<file path="src/rtl/command_arbiter.sv">
// command_arbiter: round-robin arbiter issuing two requesters' commands to a host under
// tag and credit flow control, with odd-parity checking and sticky fault on bad responses.
module command_arbiter #(
    parameter int TAG_COUNT = 8
) (
    input  logic             clock,
    input  logic             reset,
    input  logic [1:0]       req_valid,
    output logic [1:0]       req_ready,
    input  logic [1:0][12:0] req_command,
    input  logic [1:0][63:0] req_address,
    input  logic [1:0][11:0] req_size,
    input  logic [15:0]      context_handle,
    input  logic [7:0]       room,
    output logic             cmd_valid,
    output logic [7:0]       cmd_tag,
    output logic             cmd_tag_parity,
    output logic [12:0]      cmd_command,
    output logic             cmd_command_parity,
    output logic [2:0]       cmd_abt,
    output logic [63:0]      cmd_address,
    output logic             cmd_address_parity,
    output logic [15:0]      cmd_context_handle,
    output logic [11:0]      cmd_size,
    input  logic             rsp_valid,
    input  logic [7:0]       rsp_tag,
    input  logic             rsp_tag_parity,
    input  logic [7:0]       rsp_response,
    input  logic [8:0]       rsp_credits,
    output logic             done_valid,
    output logic             done_requester,
    output logic [7:0]       done_response,
    output logic             error
);
    typedef enum logic [1:0] {INIT, RUN, FAULT} state_t;
    state_t                 state_q, state_d;
    logic [TAG_COUNT-1:0]   busy_q, busy_d, owner_q, owner_d;
    logic signed [8:0]      credits_q, credits_d;
    logic                   prio_q, prio_d;
    logic                   cmd_valid_q, cmd_tag_par_q, cmd_command_par_q, cmd_address_par_q;
    logic [7:0]             cmd_tag_q;
    logic [12:0]            cmd_command_q;
    logic [63:0]            cmd_address_q;
    logic [15:0]            cmd_context_q;
    logic [11:0]            cmd_size_q;
    logic                   done_valid_q, done_req_q, error_q;
    logic [7:0]             done_resp_q;
    logic                   free_any, gnt_sel, grant, rsp_hit, rsp_owner, rsp_live, rsp_ok, rsp_bad;
    logic [7:0]             free_tag;

    always_comb begin
        free_any  = 1'b0;
        free_tag  = '0;
        rsp_hit   = 1'b0;
        rsp_owner = 1'b0;
        for (int t = TAG_COUNT - 1; t >= 0; t--) begin
            if (!busy_q[t]) begin
                free_any = 1'b1;
                free_tag = 8'(t);
            end
            if (busy_q[t] && rsp_tag == 8'(t)) begin
                rsp_hit   = 1'b1;
                rsp_owner = owner_q[t];
            end
        end
        gnt_sel   = req_valid[prio_q] ? prio_q : ~prio_q;
        req_ready = '0;
        if (state_q == RUN && credits_q > 9'sd0 && free_any && req_valid[gnt_sel])
            req_ready[gnt_sel] = 1'b1;
        grant     = |req_ready;
        // Out-of-range tags never match a busy bit, so rsp_hit also covers the range check.
        rsp_live  = rsp_valid && state_q != INIT;
        rsp_ok    = rsp_live && rsp_tag_parity == ~^rsp_tag && rsp_hit;
        rsp_bad   = rsp_live && !rsp_ok;
        busy_d    = busy_q;
        owner_d   = owner_q;
        for (int t = 0; t < TAG_COUNT; t++) begin
            if (rsp_ok && rsp_tag == 8'(t))
                busy_d[t] = 1'b0;
            if (grant && free_tag == 8'(t)) begin
                busy_d[t]  = 1'b1;
                owner_d[t] = gnt_sel;
            end
        end
        credits_d = state_q == INIT ? {1'b0, room}
                  : credits_q - {8'd0, grant} + (rsp_ok ? rsp_credits : 9'd0);
        prio_d    = grant ? ~gnt_sel : prio_q;
        state_d   = state_q == INIT ? RUN : (rsp_bad ? FAULT : state_q);
    end

    always_ff @(posedge clock or posedge reset) begin
        if (reset) begin
            state_q           <= INIT;
            busy_q            <= '0;
            owner_q           <= '0;
            credits_q         <= '0;
            prio_q            <= 1'b0;
            cmd_valid_q       <= 1'b0;
            cmd_tag_q         <= '0;
            cmd_tag_par_q     <= 1'b0;
            cmd_command_q     <= '0;
            cmd_command_par_q <= 1'b0;
            cmd_address_q     <= '0;
            cmd_address_par_q <= 1'b0;
            cmd_context_q     <= '0;
            cmd_size_q        <= '0;
            done_valid_q      <= 1'b0;
            done_req_q        <= 1'b0;
            done_resp_q       <= '0;
            error_q           <= 1'b0;
        end else begin
            state_q      <= state_d;
            busy_q       <= busy_d;
            owner_q      <= owner_d;
            credits_q    <= credits_d;
            prio_q       <= prio_d;
            cmd_valid_q  <= grant;
            if (grant) begin
                cmd_tag_q         <= free_tag;
                cmd_tag_par_q     <= ~^free_tag;
                cmd_command_q     <= req_command[gnt_sel];
                cmd_command_par_q <= ~^req_command[gnt_sel];
                cmd_address_q     <= req_address[gnt_sel];
                cmd_address_par_q <= ~^req_address[gnt_sel];
                cmd_context_q     <= context_handle;
                cmd_size_q        <= req_size[gnt_sel];
            end
            done_valid_q <= rsp_ok;
            if (rsp_ok) begin
                done_req_q  <= rsp_owner;
                done_resp_q <= rsp_response;
            end
            error_q      <= error_q | rsp_bad;
        end
    end

    assign cmd_valid          = cmd_valid_q;
    assign cmd_tag            = cmd_tag_q;
    assign cmd_tag_parity     = cmd_tag_par_q;
    assign cmd_command        = cmd_command_q;
    assign cmd_command_parity = cmd_command_par_q;
    assign cmd_abt            = 3'd0;
    assign cmd_address        = cmd_address_q;
    assign cmd_address_parity = cmd_address_par_q;
    assign cmd_context_handle = cmd_context_q;
    assign cmd_size           = cmd_size_q;
    assign done_valid         = done_valid_q;
    assign done_requester     = done_req_q;
    assign done_response      = done_resp_q;
    assign error              = error_q;
endmodule

</file>
<file path="config.mk">
export PLATFORM = asap7
export DESIGN_NAME = command_arbiter
export DESIGN_NICKNAME = d
export VERILOG_FILES = /design/src/rtl/command_arbiter.sv
export SDC_FILE = /design/constraint.sdc
export NUM_CORES = 1
export LEC_CHECK = 0
export ABC_AREA = 1
export BUFFER_PORTS_ARGS = -buffer_cell BUFx4_ASAP7_75t_R
export CELL_PAD_IN_SITES_DETAIL_PLACEMENT = 1
export CELL_PAD_IN_SITES_GLOBAL_PLACEMENT = 2
export CORE_ASPECT_RATIO = 0.75
export CORE_MARGIN = 1
export CORE_UTILIZATION = 30
export CORNER = BC
export DETAILED_ROUTE_END_ITERATION = 7
export PLACE_DENSITY_LB_ADDON = 0.05
export SYNTH_ARGS = -nofsm -noshare
export SYNTH_HDL_FRONTEND = slang
export SYNTH_SLANG_ARGS = --single-unit
</file>
<file path="constraint.sdc">
# times in ps, capacitances in fF
create_clock -name clock -period 403 [get_ports clock]
set_clock_uncertainty 20 [all_clocks]
set_input_delay 60.45 -clock clock [delete_from_list [all_inputs] [get_ports clock]]
set_output_delay 60.45 -clock clock [all_outputs]
set_load 2 [all_outputs]
</file>
<file path="asap7_excerpts/config.mk">
# Excerpt of asap7/config.mk
# The design's config.mk overrides what is set with ?=.
export DONT_USE_CELLS          = *x1p*_ASAP7* *xp*_ASAP7*
export DONT_USE_CELLS          += SDF* ICG*
export PLACE_DENSITY ?= 0.60
export MIN_ROUTING_LAYER       ?= M2
export MIN_CLK_ROUTING_LAYER   ?= M4
export MAX_ROUTING_LAYER       ?= M7
</file>
<file path="asap7_excerpts/tech.lef">
# Excerpt of asap7/lef/asap7_tech_1x_201209.lef
LAYER M2
  TYPE ROUTING ;
  DIRECTION HORIZONTAL ;
  WIDTH 0.018 ;
  PITCH 0.045 0.036 ;
END M2
LAYER M3
  TYPE ROUTING ;
  DIRECTION VERTICAL ;
  PITCH 0.036 ;
  WIDTH 0.018 ;
END M3
LAYER M4
  TYPE ROUTING ;
  DIRECTION HORIZONTAL ;
  PITCH 0.048 ;
  WIDTH 0.024 ;
END M4
LAYER M5
  TYPE ROUTING ;
  DIRECTION VERTICAL ;
  PITCH 0.048 ;
  WIDTH 0.024 ;
END M5
LAYER M6
  TYPE ROUTING ;
  DIRECTION HORIZONTAL ;
  PITCH 0.064 ;
  WIDTH 0.032 ;
END M6
LAYER M7
  TYPE ROUTING ;
  DIRECTION VERTICAL ;
  PITCH 0.064 ;
  WIDTH 0.032 ;
  TYPE ROUTING ;
  DIRECTION VERTICAL ;
END M7
# Excerpt of asap7/lef/asap7sc7p5t_28_R_1x_220121a.lef
SITE asap7sc7p5t
  CLASS CORE ;
  SIZE 0.054 BY 0.270 ;
END asap7sc7p5t
</file>
<file path="asap7_excerpts/setRC.tcl">
# Excerpt of asap7/setRC.tcl
# Resistance in kohm and capacitance in fF, per um of wire. Final timing uses extracted values instead.
set_layer_rc -layer M2 -resistance 4.62311E-02 -capacitance 1.84542E-01
set_layer_rc -layer M3 -resistance 3.63251E-02 -capacitance 1.53955E-01
set_layer_rc -layer M4 -resistance 2.03083E-02 -capacitance 1.89434E-01
set_layer_rc -layer M5 -resistance 1.93005E-02 -capacitance 1.71593E-01
set_layer_rc -layer M6 -resistance 1.18619E-02 -capacitance 1.76146E-01
set_layer_rc -layer M7 -resistance 1.25311E-02 -capacitance 1.47030E-01
set_wire_rc -signal -resistance 3.23151E-02 -capacitance 1.73323E-01
set_wire_rc -clock -resistance 5.13971E-02 -capacitance 1.44549E-01
</file>
<file path="asap7_excerpts/cells.lib">
/* Excerpt of the cell library that the flow read, with its values unchanged. It holds, for a
   selection of cell families, the type with the most instances after synthesis (run 1). Some cells
   of the worst setup path after layout (run 1) are included. Delay tables are given for some arcs
   of that path. Where several tables fit an arc's edges, the slowest sets its delay; tables that
   set no delay on this path are left out. All files have the units and conditions of the first.
   Everything else is left out. */
/* asap7/lib/NLDM/asap7sc7p5t_AO_RVT_FF_nldm_211120.lib.gz */
library (asap7sc7p5t_AO_RVT_FF_nldm_211120) {
  delay_model : table_lookup;
  capacitive_load_unit (1,ff);
  leakage_power_unit : "1pW";
  time_unit : "1ps";
  voltage_unit : "1V";
  nom_temperature : 0;
  nom_voltage : 0.77;
  operating_conditions (PVT_0P77V_0C) {
    process : 1;
    temperature : 0;
    voltage : 0.77;
  }
  lu_table_template (delay_template_7x7_x1) {
    variable_1 : input_net_transition;
    variable_2 : total_output_net_capacitance;
  }
  cell (AO21x1_ASAP7_75t_R) {
    area : 0.08748;
    leakage_power () {
      value : 82.0151;
    }
    pin (Y) {
      direction : output;
      function : "(A1 * A2) + (B)";
      max_capacitance : 46.08;
      timing () {
        related_pin : "B";
        timing_sense : positive_unate;
        timing_type : combinational;
        when : "(!A1 * A2)";
        cell_fall (delay_template_7x7_x1) {
          index_1 ("5, 10, 20, 40, 80, 160, 320");
          index_2 ("0.72, 1.44, 2.88, 5.76, 11.52, 23.04, 46.08");
          values ( \
            "14.9859, 17.1689, 20.9613, 27.8794, 41.2786, 67.9014, 121.083", \
            "16.1007, 18.2854, 22.0666, 28.9953, 42.4014, 69.0261, 122.209", \
            "18.1893, 20.3957, 24.1997, 31.1317, 44.5267, 71.1549, 124.335", \
            "21.4145, 23.7052, 27.5874, 34.5734, 48.0512, 74.688, 127.859", \
            "26.231, 28.6314, 32.6428, 39.769, 53.2913, 80.0352, 133.199", \
            "33.7709, 36.3984, 40.5847, 47.8101, 61.3779, 88.0961, 141.433", \
            "45.2899, 48.1824, 52.787, 60.49, 74.245, 101.124, 154.347" \
          );
        }
      }
    }
    pin (A1) {
      direction : input;
      capacitance : 0.620008;
    }
    pin (A2) {
      direction : input;
      capacitance : 0.634173;
    }
    pin (B) {
      direction : input;
      capacitance : 0.634463;
    }
  }
}
/* asap7/lib/NLDM/asap7sc7p5t_INVBUF_RVT_FF_nldm_220122.lib.gz */
library (asap7sc7p5t_INVBUF_RVT_FF_nldm_211120) {
  cell (INVx1_ASAP7_75t_R) {
    area : 0.04374;
    leakage_power () {
      value : 32.6162;
    }
    pin (Y) {
      direction : output;
      function : "!A";
      max_capacitance : 46.08;
    }
    pin (A) {
      direction : input;
      capacitance : 0.683716;
    }
  }
}
/* asap7/lib/NLDM/asap7sc7p5t_SIMPLE_RVT_FF_nldm_211120.lib.gz */
library (asap7sc7p5t_SIMPLE_RVT_FF_nldm_250407) {
  lu_table_template (delay_template_7x7) {
    variable_1 : input_net_transition;
    variable_2 : total_output_net_capacitance;
  }
  cell (AND2x2_ASAP7_75t_R) {
    area : 0.08748;
    cell_leakage_power : 91.3895;
    leakage_power () {
      value : 91.3895;
    }
    pin (Y) {
      direction : output;
      function : "(A * B)";
      max_capacitance : 92.16;
    }
    pin (A) {
      direction : input;
      capacitance : 0.565527;
    }
    pin (B) {
      direction : input;
      capacitance : 0.577011;
    }
  }
  cell (AND3x1_ASAP7_75t_R) {
    area : 0.08748;
    pin (Y) {
      direction : output;
      function : "(A * B * C)";
      max_capacitance : 46.08;
      timing () {
        related_pin : "A";
        timing_sense : positive_unate;
        timing_type : combinational;
        cell_rise (delay_template_7x7) {
          index_1 ("5, 10, 20, 40, 80, 160, 320");
          index_2 ("0.72, 1.44, 2.88, 5.76, 11.52, 23.04, 46.08");
          values ( \
            "16.0344, 18.6404, 23.0903, 31.0843, 46.3355, 76.5464, 136.823", \
            "17.3127, 19.9042, 24.3472, 32.3537, 47.6155, 77.8285, 138.107", \
            "19.8466, 22.4517, 26.9087, 34.9106, 50.1874, 80.3965, 140.697", \
            "23.2598, 25.891, 30.4629, 38.6268, 53.9673, 84.1819, 144.492", \
            "28.0943, 30.7526, 35.2763, 43.4149, 58.9087, 89.3045, 149.595", \
            "34.8629, 37.6854, 42.2992, 50.426, 65.7889, 96.2693, 156.899", \
            "44.3464, 47.5245, 52.4611, 60.7998, 76.2058, 106.644, 167.15" \
          );
        }
      }
    }
    pin (A) {
      direction : input;
      capacitance : 0.653322;
    }
    pin (B) {
      direction : input;
      capacitance : 0.612447;
    }
    pin (C) {
      direction : input;
      capacitance : 0.645417;
    }
  }
  cell (NOR2x1_ASAP7_75t_R) {
    area : 0.08748;
    cell_leakage_power : 45.8729;
    leakage_power () {
      value : 45.8729;
    }
    pin (Y) {
      direction : output;
      function : "(!A * !B)";
      max_capacitance : 46.08;
      timing () {
        related_pin : "B";
        timing_sense : negative_unate;
        timing_type : combinational;
        cell_rise (delay_template_7x7) {
          index_1 ("5, 10, 20, 40, 80, 160, 320");
          index_2 ("0.72, 1.44, 2.88, 5.76, 11.52, 23.04, 46.08");
          values ( \
            "5.97304, 7.93538, 11.7201, 19.1487, 33.8854, 63.3077, 122.093", \
            "7.35075, 9.4301, 13.2457, 20.7021, 35.4657, 64.9064, 123.721", \
            "9.11875, 11.9025, 16.3684, 23.8618, 38.6546, 68.128, 126.977", \
            "11.4874, 15.1058, 20.9371, 30.0901, 45.1159, 74.5354, 133.43", \
            "14.5919, 19.3293, 27.0275, 39.0425, 57.5385, 87.6138, 146.398", \
            "18.7822, 24.9336, 34.8863, 50.7146, 75.1764, 112.421, 172.605", \
            "24.3169, 32.3296, 45.2711, 65.9873, 98.0907, 147.468, 222.148" \
          );
        }
      }
    }
    pin (A) {
      direction : input;
      capacitance : 1.08944;
    }
    pin (B) {
      direction : input;
      capacitance : 1.10419;
    }
  }
}
/* asap7/lib/NLDM/asap7sc7p5t_SEQ_RVT_FF_nldm_220123.lib */
library (asap7sc7p5t_SEQ_RVT_FF_nldm_220123) {
  cell (DFFASRHQNx1_ASAP7_75t_R) {
    area : 0.37908;
    leakage_power () {
      value : 190.671;
    }
    pin (QN) {
      direction : output;
      function : "IQN";
      max_capacitance : 46.08;
    }
    pin (CLK) {
      direction : input;
      capacitance : 0.503152;
    }
    pin (D) {
      direction : input;
      capacitance : 0.623429;
    }
    pin (RESETN) {
      direction : input;
      capacitance : 0.802909;
    }
    pin (SETN) {
      direction : input;
      capacitance : 1.16446;
    }
    ff (IQN,IQNN) {
      clear : "!SETN";
      clocked_on : "CLK";
      next_state : "!D";
      preset : "!RESETN";
    }
  }
}
</file>
# --- Use of the excerpt's cells after synthesis (run 1) ---
synth_cells_by_type:
  columns: ["lib_cell", "count", "total_area_um2"]
  rows:
  - ["INVx1", 168, 7.348]
  - ["DFFASRHQNx1", 151, 57.241]
  - ["AO21x1", 147, 12.860]
  - ["NOR2x1", 127, 11.110]
  - ["AND2x2", 126, 11.022]
  - ["AND3x1", 14, 1.225]
  - ["types not in the excerpt (30)", 390, 48.012]
  - ["total", 1123, 148.818]

# --- Cell delays on the worst setup path of the routed design (run 1) ---
# With extracted wires. A load is pins plus wire; the timer also models wire resistance, so a delay can differ from the table's value at that load.
layout_launch:
  kind: "register -> output"
  launch_clock_arrival_ps: 61.7
layout_path_arcs:
  columns: ["lib_cell", "arc", "edges", "wire_delay_in_ps", "in_slew_ps", "output_load_fF", "cell_delay_ps", "out_arrival_ps"]
  rows:
  - ["DFFASRHQNx1", "CLK to QN", "rise to fall", 0.0, 11.2, 4.26, 53.1, 114.8]
  - ["INVx1", "A to Y", "fall to rise", 0.2, 35.1, 1.49, 14.6, 129.5]
  - ["AND3x1", "A to Y", "rise to rise", 0.1, 17.7, 2.70, 25.5, 155.1]
  - ["OAI21x1", "B to Y", "rise to fall", 0.8, 21.7, 0.73, 9.9, 165.8]
  - ["AO21x1", "B to Y", "fall to fall", 0.1, 11.4, 2.97, 22.3, 188.1]
  - ["AO21x2", "B to Y", "fall to fall", 0.6, 18.7, 6.98, 28.8, 217.6]
  - ["BUFx4f", "A to Y", "fall to fall", 0.5, 22.9, 51.06, 37.8, 256.0]
  - ["NOR2x1", "B to Y", "fall to rise", 9.7, 82.4, 1.39, 19.1, 284.8]
  - ["BUFx4", "A to Y", "rise to rise", 0.1, 25.3, 2.94, 23.8, 308.7]
layout_capture:
  t_arrival_ps: 309.4
  required_time_ps: 322.5
  setup_slack_ps: 13.1

==> results_dict.tcl, run 1 <==
set metrics [dict create \
    synth_top_area_frac 0.3846 \
    timing.rr.start "prio_q" \
    stdcell_count 1875 \
    grt_pass1_vias 11580 \
    rsz0062_at_grt "false" \
    h-tree-depth 4 \
    start_util 0.3027 \
    cts_tree "done" \
    fmax_ghz 2.565 \
    drt_iter0_drc 270 \
    gp_congestion 0.5629 \
    gr-usage-all-layers 0.09120 \
    p_leak_nw 126.8 \
    powerDensity_nw_per_um2 9345 \
    routedWlPerCell_um 2.363 \
    synthTopCellsByCount "INVx1, DFFASRHQNx1, AO21x1, NOR2x1, AND2x2" \
    dieArea_um2 590.0 \
    syn_to_final_growth_pct 39.52 \
    min_path_cells 3 \
    synth.avg_cell_area_um2 0.1325 \
    synth_area_leader_cell "DFFASRHQNx1" \
    cp-start-kind "flip-flop" \
    diodes 0 \
    syn_inst 1123 \
    fin_crit_sh 0.9675 \
    max-slew-margin-rel 0.4309 \
    min_period_ps 389.9 \
    min_to "credits_q[4]" \
    cts-root-buf "BUFx8" \
    dp_cells 1790 \
    drive_above_1_share 0.4249 \
    reg2reg_depth 12 \
    finalSetupViolCount 0 \
    max_cap_viol_count 0 \
    dr_wl_m4_um 366 \
    numCtsBuffers 17 \
    preCtsSetupSlack_ps 10.33 \
    num_io_pins 366 \
    grt_pass1_wl_um 6604 \
    hold_viol 0 \
    ys_seq_area_frac 0.3846 \
    first_pass_iters 4 \
    crit_arrival_ps 309 \
    outcome "complete, no violations" \
    timing.setup.tns_ps 0 \
    hold_class "in2reg" \
    ys_seq_elements 151 \
    setup_ws_ps 13.11 \
    min_from "room[4]" \
    rows 71 \
    numClockSinks 151 \
    tightestPinTransition_ps 182.1 \
    yosysMostFrequentCell "INVx1" \
    ant_nets 0 \
    fp.dieH_um 21.29 \
    critPathKind "reg2out" \
    final_core_util 0.4223 \
    required_ps 323 \
    placed_area_um2 196.1 \
    power_mw 1.940 \
    async_flop_share 1.000 \
    coreArea_um2 491.7 \
    clock_latency_ps 62 \
    m2Wirelength_um 1889 \
    fp.dieW_um 27.72 \
    yosysUniqueCellTypes 36 \
    vdd_ir_drop_max_mv 3.791 \
    drc 0 \
    clock_path_buffers 2 \
    postCtsSetupBuffers 0 \
    wl_m3_um 1841 \
    dp_hpwl_um 3571 \
    mappedNetlistArea_um2 148.8 \
    cts.clk_slew.worst_paths_ps 11 \
    worstReg2RegEnd "cmd_address_parity" \
    ys.flop_type "DFFASRHQNx1" \
    drt-total-wl_um 4431 \
    vias 11570 \
    grt_max_degree 66 \
    avgViaCountPerCell 6.173 \
    port_buffers 357 \
    overflow 0 \
    end_kind "output pin" \
    holdWs_ps 6.451 \
    r2r_slack_ps 30 \
    synth_area_leaders "DFFASRHQNx1, XOR2x2, AO21x1, NOR2x1, AND2x2" \
    final_area_um2 207.6 \
    finalNetCount 1918 \
    critPathMaxFanout 58 \
    ys_warn_count 1 \
    drv_slew 0 \
]
## metal layers
metal,up-vias,share of wire,GRT usage
M4,272,0.083,0.03612
M1,4470,-,-
M7,-,0,0
M6,6,0,0
M2,6230,0.43,0.2167
M3,588,0.42,0.1589
M5,8,0.075,0.04079
## worst max-delay path by stage
stage                   endpoint  slack, ps  cells after the start       start
floorplan           credits_q[6]        0.6                     16  rsp_tag[0]
global placement    credits_q[6]         13                     18  rsp_tag[4]
detailed placement  credits_q[8]         10                     20  rsp_tag[4]
CTS                 req_ready[1]          2                      8  state_q[0]
global route        req_ready[1]        0.7                      8  state_q[0]
finish              req_ready[1]         13                      8  state_q[0]
## power breakdown
| part | internal (mW) | switching [mW] | leakage [nW] | total, mW |
|---|---|---|---|---|
| Sequential | 0.366 | 0.0199 | 15.7 | 0.386 |
| Clock | 0.415 | 0.297 | 6.59 | 0.712 |
| Combinational | 0.450 | 0.393 | 104 | 0.843 |
## sequential cells by signal, indices dropped and copies added, names as in the netlist, 8 cells and up
signal              count
cmd_context_handle     16
cmd_size               12
credits_q               9
done_response           8
busy_q                  8
cmd_command            13
owner_q                 8
cmd_address            64
## cell usage in the layout (no fill, tap or decap), types with 17 or more instances in the layout
cell / count
NAND2x1: 46
BUFx3: 28
BUFx4: 357
AOI21x1: 88
BUFx2: 53
OAI21x1: 20
NAND3x1: 17
XOR2x2: 82
NOR2x1: 127
AO21x1: 146
AND2x2: 126
TIEHIx1: 151
DFFASRHQNx1: 151
INVx1: 166
## kinds of logic (layout without fill, tap and decap cells)
| kind of cell | after synthesis | after routing | synth area share |
|---|---|---|---|
| AO/OA/AOI/OAI | 274 | 274 | 0.1898 |
| other | 2 | 159 | 0.0005878 |
| buffers and inverters | 233 | 650 | 0.08367 |
| AND/OR/NAND/NOR | 366 | 366 | 0.2363 |
| XOR/XNOR | 95 | 95 | 0.1028 |
| adder cells (fa/ha/maj) | 2 | 2 | 0.002253 |
| flip-flops | 151 | 151 | 0.3846 |
## cell type report
cell class | count | area [µm²]
Sequential cell | 151 | 57.24
Tie cell | 159 | 6.955
Clock buffer | 18 | 5.482
Multi-Input combinational cell | 737 | 79.05
Timing Repair Buffer | 446 | 43.89
Clock inverter | 14 | 2.202
Inverter | 172 | 7.625
Tap cell | 178 | 5.190
Fill cell | 3249 | 284.1
## what timing repair did
action / 4_1_cts / 5_1_grt
hold buffers: 52 / 1
endpoints found under the setup margin: 2 / 2
hold endpoints to repair: 40 / 4
pin swaps: 0 / 0
gates resized for setup: 1 / 1
## worst max-delay path: stages (launching register included)
cell,delay [ps]
DFFASRHQNx1,53
INVx1,15
AND3x1,25
OAI21x1,10
AO21x1,22
AO21x2,29
BUFx4f,38
NOR2x1,19
BUFx4,24
(Power assumes the default switching activity.)
==> run 2, diff against run 1 <==
Settings changed: REMOVE_ABC_BUFFERS from default to 1.
==> run 2 against run 1 <==
  * Clock power is 2% lower
  * Die area stayed put
  * First-iteration DRC count shrank 23%
  * Worst hold slack lost 3.0 ps
  * Register-to-register slack gained 7 ps
  * Combinational power decreased by 2%
  * Largest cell class unchanged
  * Cell count is 0.27% lower
  * Count of clock-buffer cells in the layout rose by 1
  * Critical path depth stayed put
  * Routed wire length shrank 1.7%
  * Utilization decreased by 0.19 points
  * Via count up 0.76%
==> results_dict.tcl, run 2 (same netlist as run 1, synthesis figures left out) <==
set metrics [dict create \
    vdd_ir_drop_max_mv 3.862 \
    diodes 0 \
    rows 71 \
    top_usage_layer "M2" \
    powerDensity_nw_per_um2 9240 \
    ant_nets 0 \
    num_io_pins 366 \
    hold_class "in2async" \
    port_buffers 357 \
    avgViaCountPerCell 6.236 \
    p_leak_nw 126.4 \
    setup_ws_ps 18.16 \
    largest_reg_flops 64 \
    numCtsBuffers 17 \
    h-tree-depth 4 \
    first_pass_iters 4 \
    crit_arrival_ps 304 \
    dp_hpwl_um 3483 \
    required_ps 323 \
    critPathKind "reg2out" \
    outcome "complete, no violations" \
    fp.dieW_um 27.72 \
    dieArea_um2 590.0 \
    vias 11660 \
    end_kind "output pin" \
    overflow 0 \
    placed_area_um2 195.6 \
    preCtsSetupSlack_ps 7.884 \
    final_common_cell "BUFx4" \
    rsz0062_at_grt "false" \
    hold_viol 0 \
    routedWlPerCell_um 2.328 \
    regArea_um2 57.24 \
    cts.clk_slew.worst_paths_ps 10 \
    min_period_ps 384.8 \
    clock_latency_ps 61 \
    multi_input_area_um2 79.17 \
    final_cell_mix "BUFx4, INVx1, DFFASRHQNx1, TIEHIx1, AO21x1" \
    grt_pass1_vias 11390 \
    grt_pass1_wl_um 6554 \
    fp.dieH_um 21.29 \
    cp-start-kind "flip-flop" \
    coreArea_um2 491.7 \
    use_m2 0.2180 \
    drc 0 \
    finalNetCount 1914 \
    gr-usage-m4 0.04408 \
    cts-root-buf "BUFx8" \
    fin_crit_sh 0.9549 \
    numClockSinks 151 \
    cts_tree "done" \
    drive_above_1_share 0.4243 \
    clock_path_buffers 2 \
    finalSetupViolCount 0 \
    tightestPinTransition_ps 221.0 \
    gp_congestion 0.5462 \
    max_cap_viol_count 0 \
    gr-usage-all-layers 0.09008 \
    final_core_util 0.4203 \
    critPathMaxFanout 97 \
    holdWs_ps 3.437 \
    fmax_ghz 2.598 \
    start_util 0.3027 \
    drv_slew 0 \
    grt_max_degree 98 \
    final_area_um2 206.7 \
    syn_to_final_growth_pct 38.89 \
    max-slew-margin-rel 0.3093 \
    nFillCells 3194 \
    drt_iter0_drc 207 \
    gr-usage-m3 0.1540 \
    drt-total-wl_um 4354 \
]
## run 2: cell types whose count changed in the layout (fill, tap and decap cells not counted)
cell and delta:
BUFx3 -4, CKINVDCx5p33 -2, INVx3 -2, INVx5 +2
NOR2x1 -2, NOR2x2 +2, BUFx2 +1, BUFx4f -1
BUFx8 +1, CKINVDCx6p67 -1, INVx4 +1
## run 2: path summary, 6_finish.rpt
path | start | endpoint | slack [ps] | cells past startpoint
setup / recovery | state_q[0] | req_ready[1] | 18 | 8
hold / removal | reset | cmd_address[46] | 3 | 3
setup reg to reg | prio_q | cmd_address_parity | 37 | 12
hold reg to reg | error | error | 19 | 1
max in group asynchronous | reset | state_q[1] | 274 | 4
min in group clock | context_handle[7] | cmd_context_handle[7] | 8 | 3
## run 2: worst max-delay path: stages, from the launching register on
cell and delay [ps]:
DFFASRHQNx1 45, INVx1 13, AND3x1 25, OAI21x1 10
AO21x1 22, AO21x2 28, BUFx8 30, NOR2x2 16
BUFx4 23
## run 2: routing by layer
| layer | wire length [µm] | vias to the layer above |
|---|---|---|
| M5 | 248 | 0 |
| M2 | 1881 | 6323 |
| M7 | 0 | - |
| M1 | - | 4463 |
| M4 | 438 | 236 |
| M6 | 0 | 0 |
| M3 | 1786 | 640 |
## run 2: layout make-up
class                           instances  area share
Clock inverter                         12    0.006560
Sequential cell                       151      0.2769
Inverter                              172     0.03689
Multi-Input combinational cell        737      0.3830
Tie cell                              159     0.03365
Timing Repair Buffer                  442      0.2109
Tap cell                              178     0.02511
Clock buffer                           19     0.02688
## run 2: repair_timing
item | in CTS | in global routing
endpoints found under the setup margin | 1 | 2
setup buffers | 0 | 2
resized for setup | 1 | 2
endpoints found under the hold margin | 62 | 0
hold buffers | 53 | 0
## run 2: power by group
group          total [mW]  internal, mW  switching, mW
combinational       0.829         0.443          0.385
sequential          0.385         0.366         0.0191
clock               0.696         0.414          0.282
## run 2: per-stage QoR
step	instances	power [mW]	setup TNS (ps)
4_1_cts	1868	1.933	0
2_1_floorplan	1219	1.064	-37298
3_5_place_dp	1784	1.220	0
5_1_grt	1870	1.982	0
6_report	1870	1.910	0
3_3_place_gp	1784	1.219	0
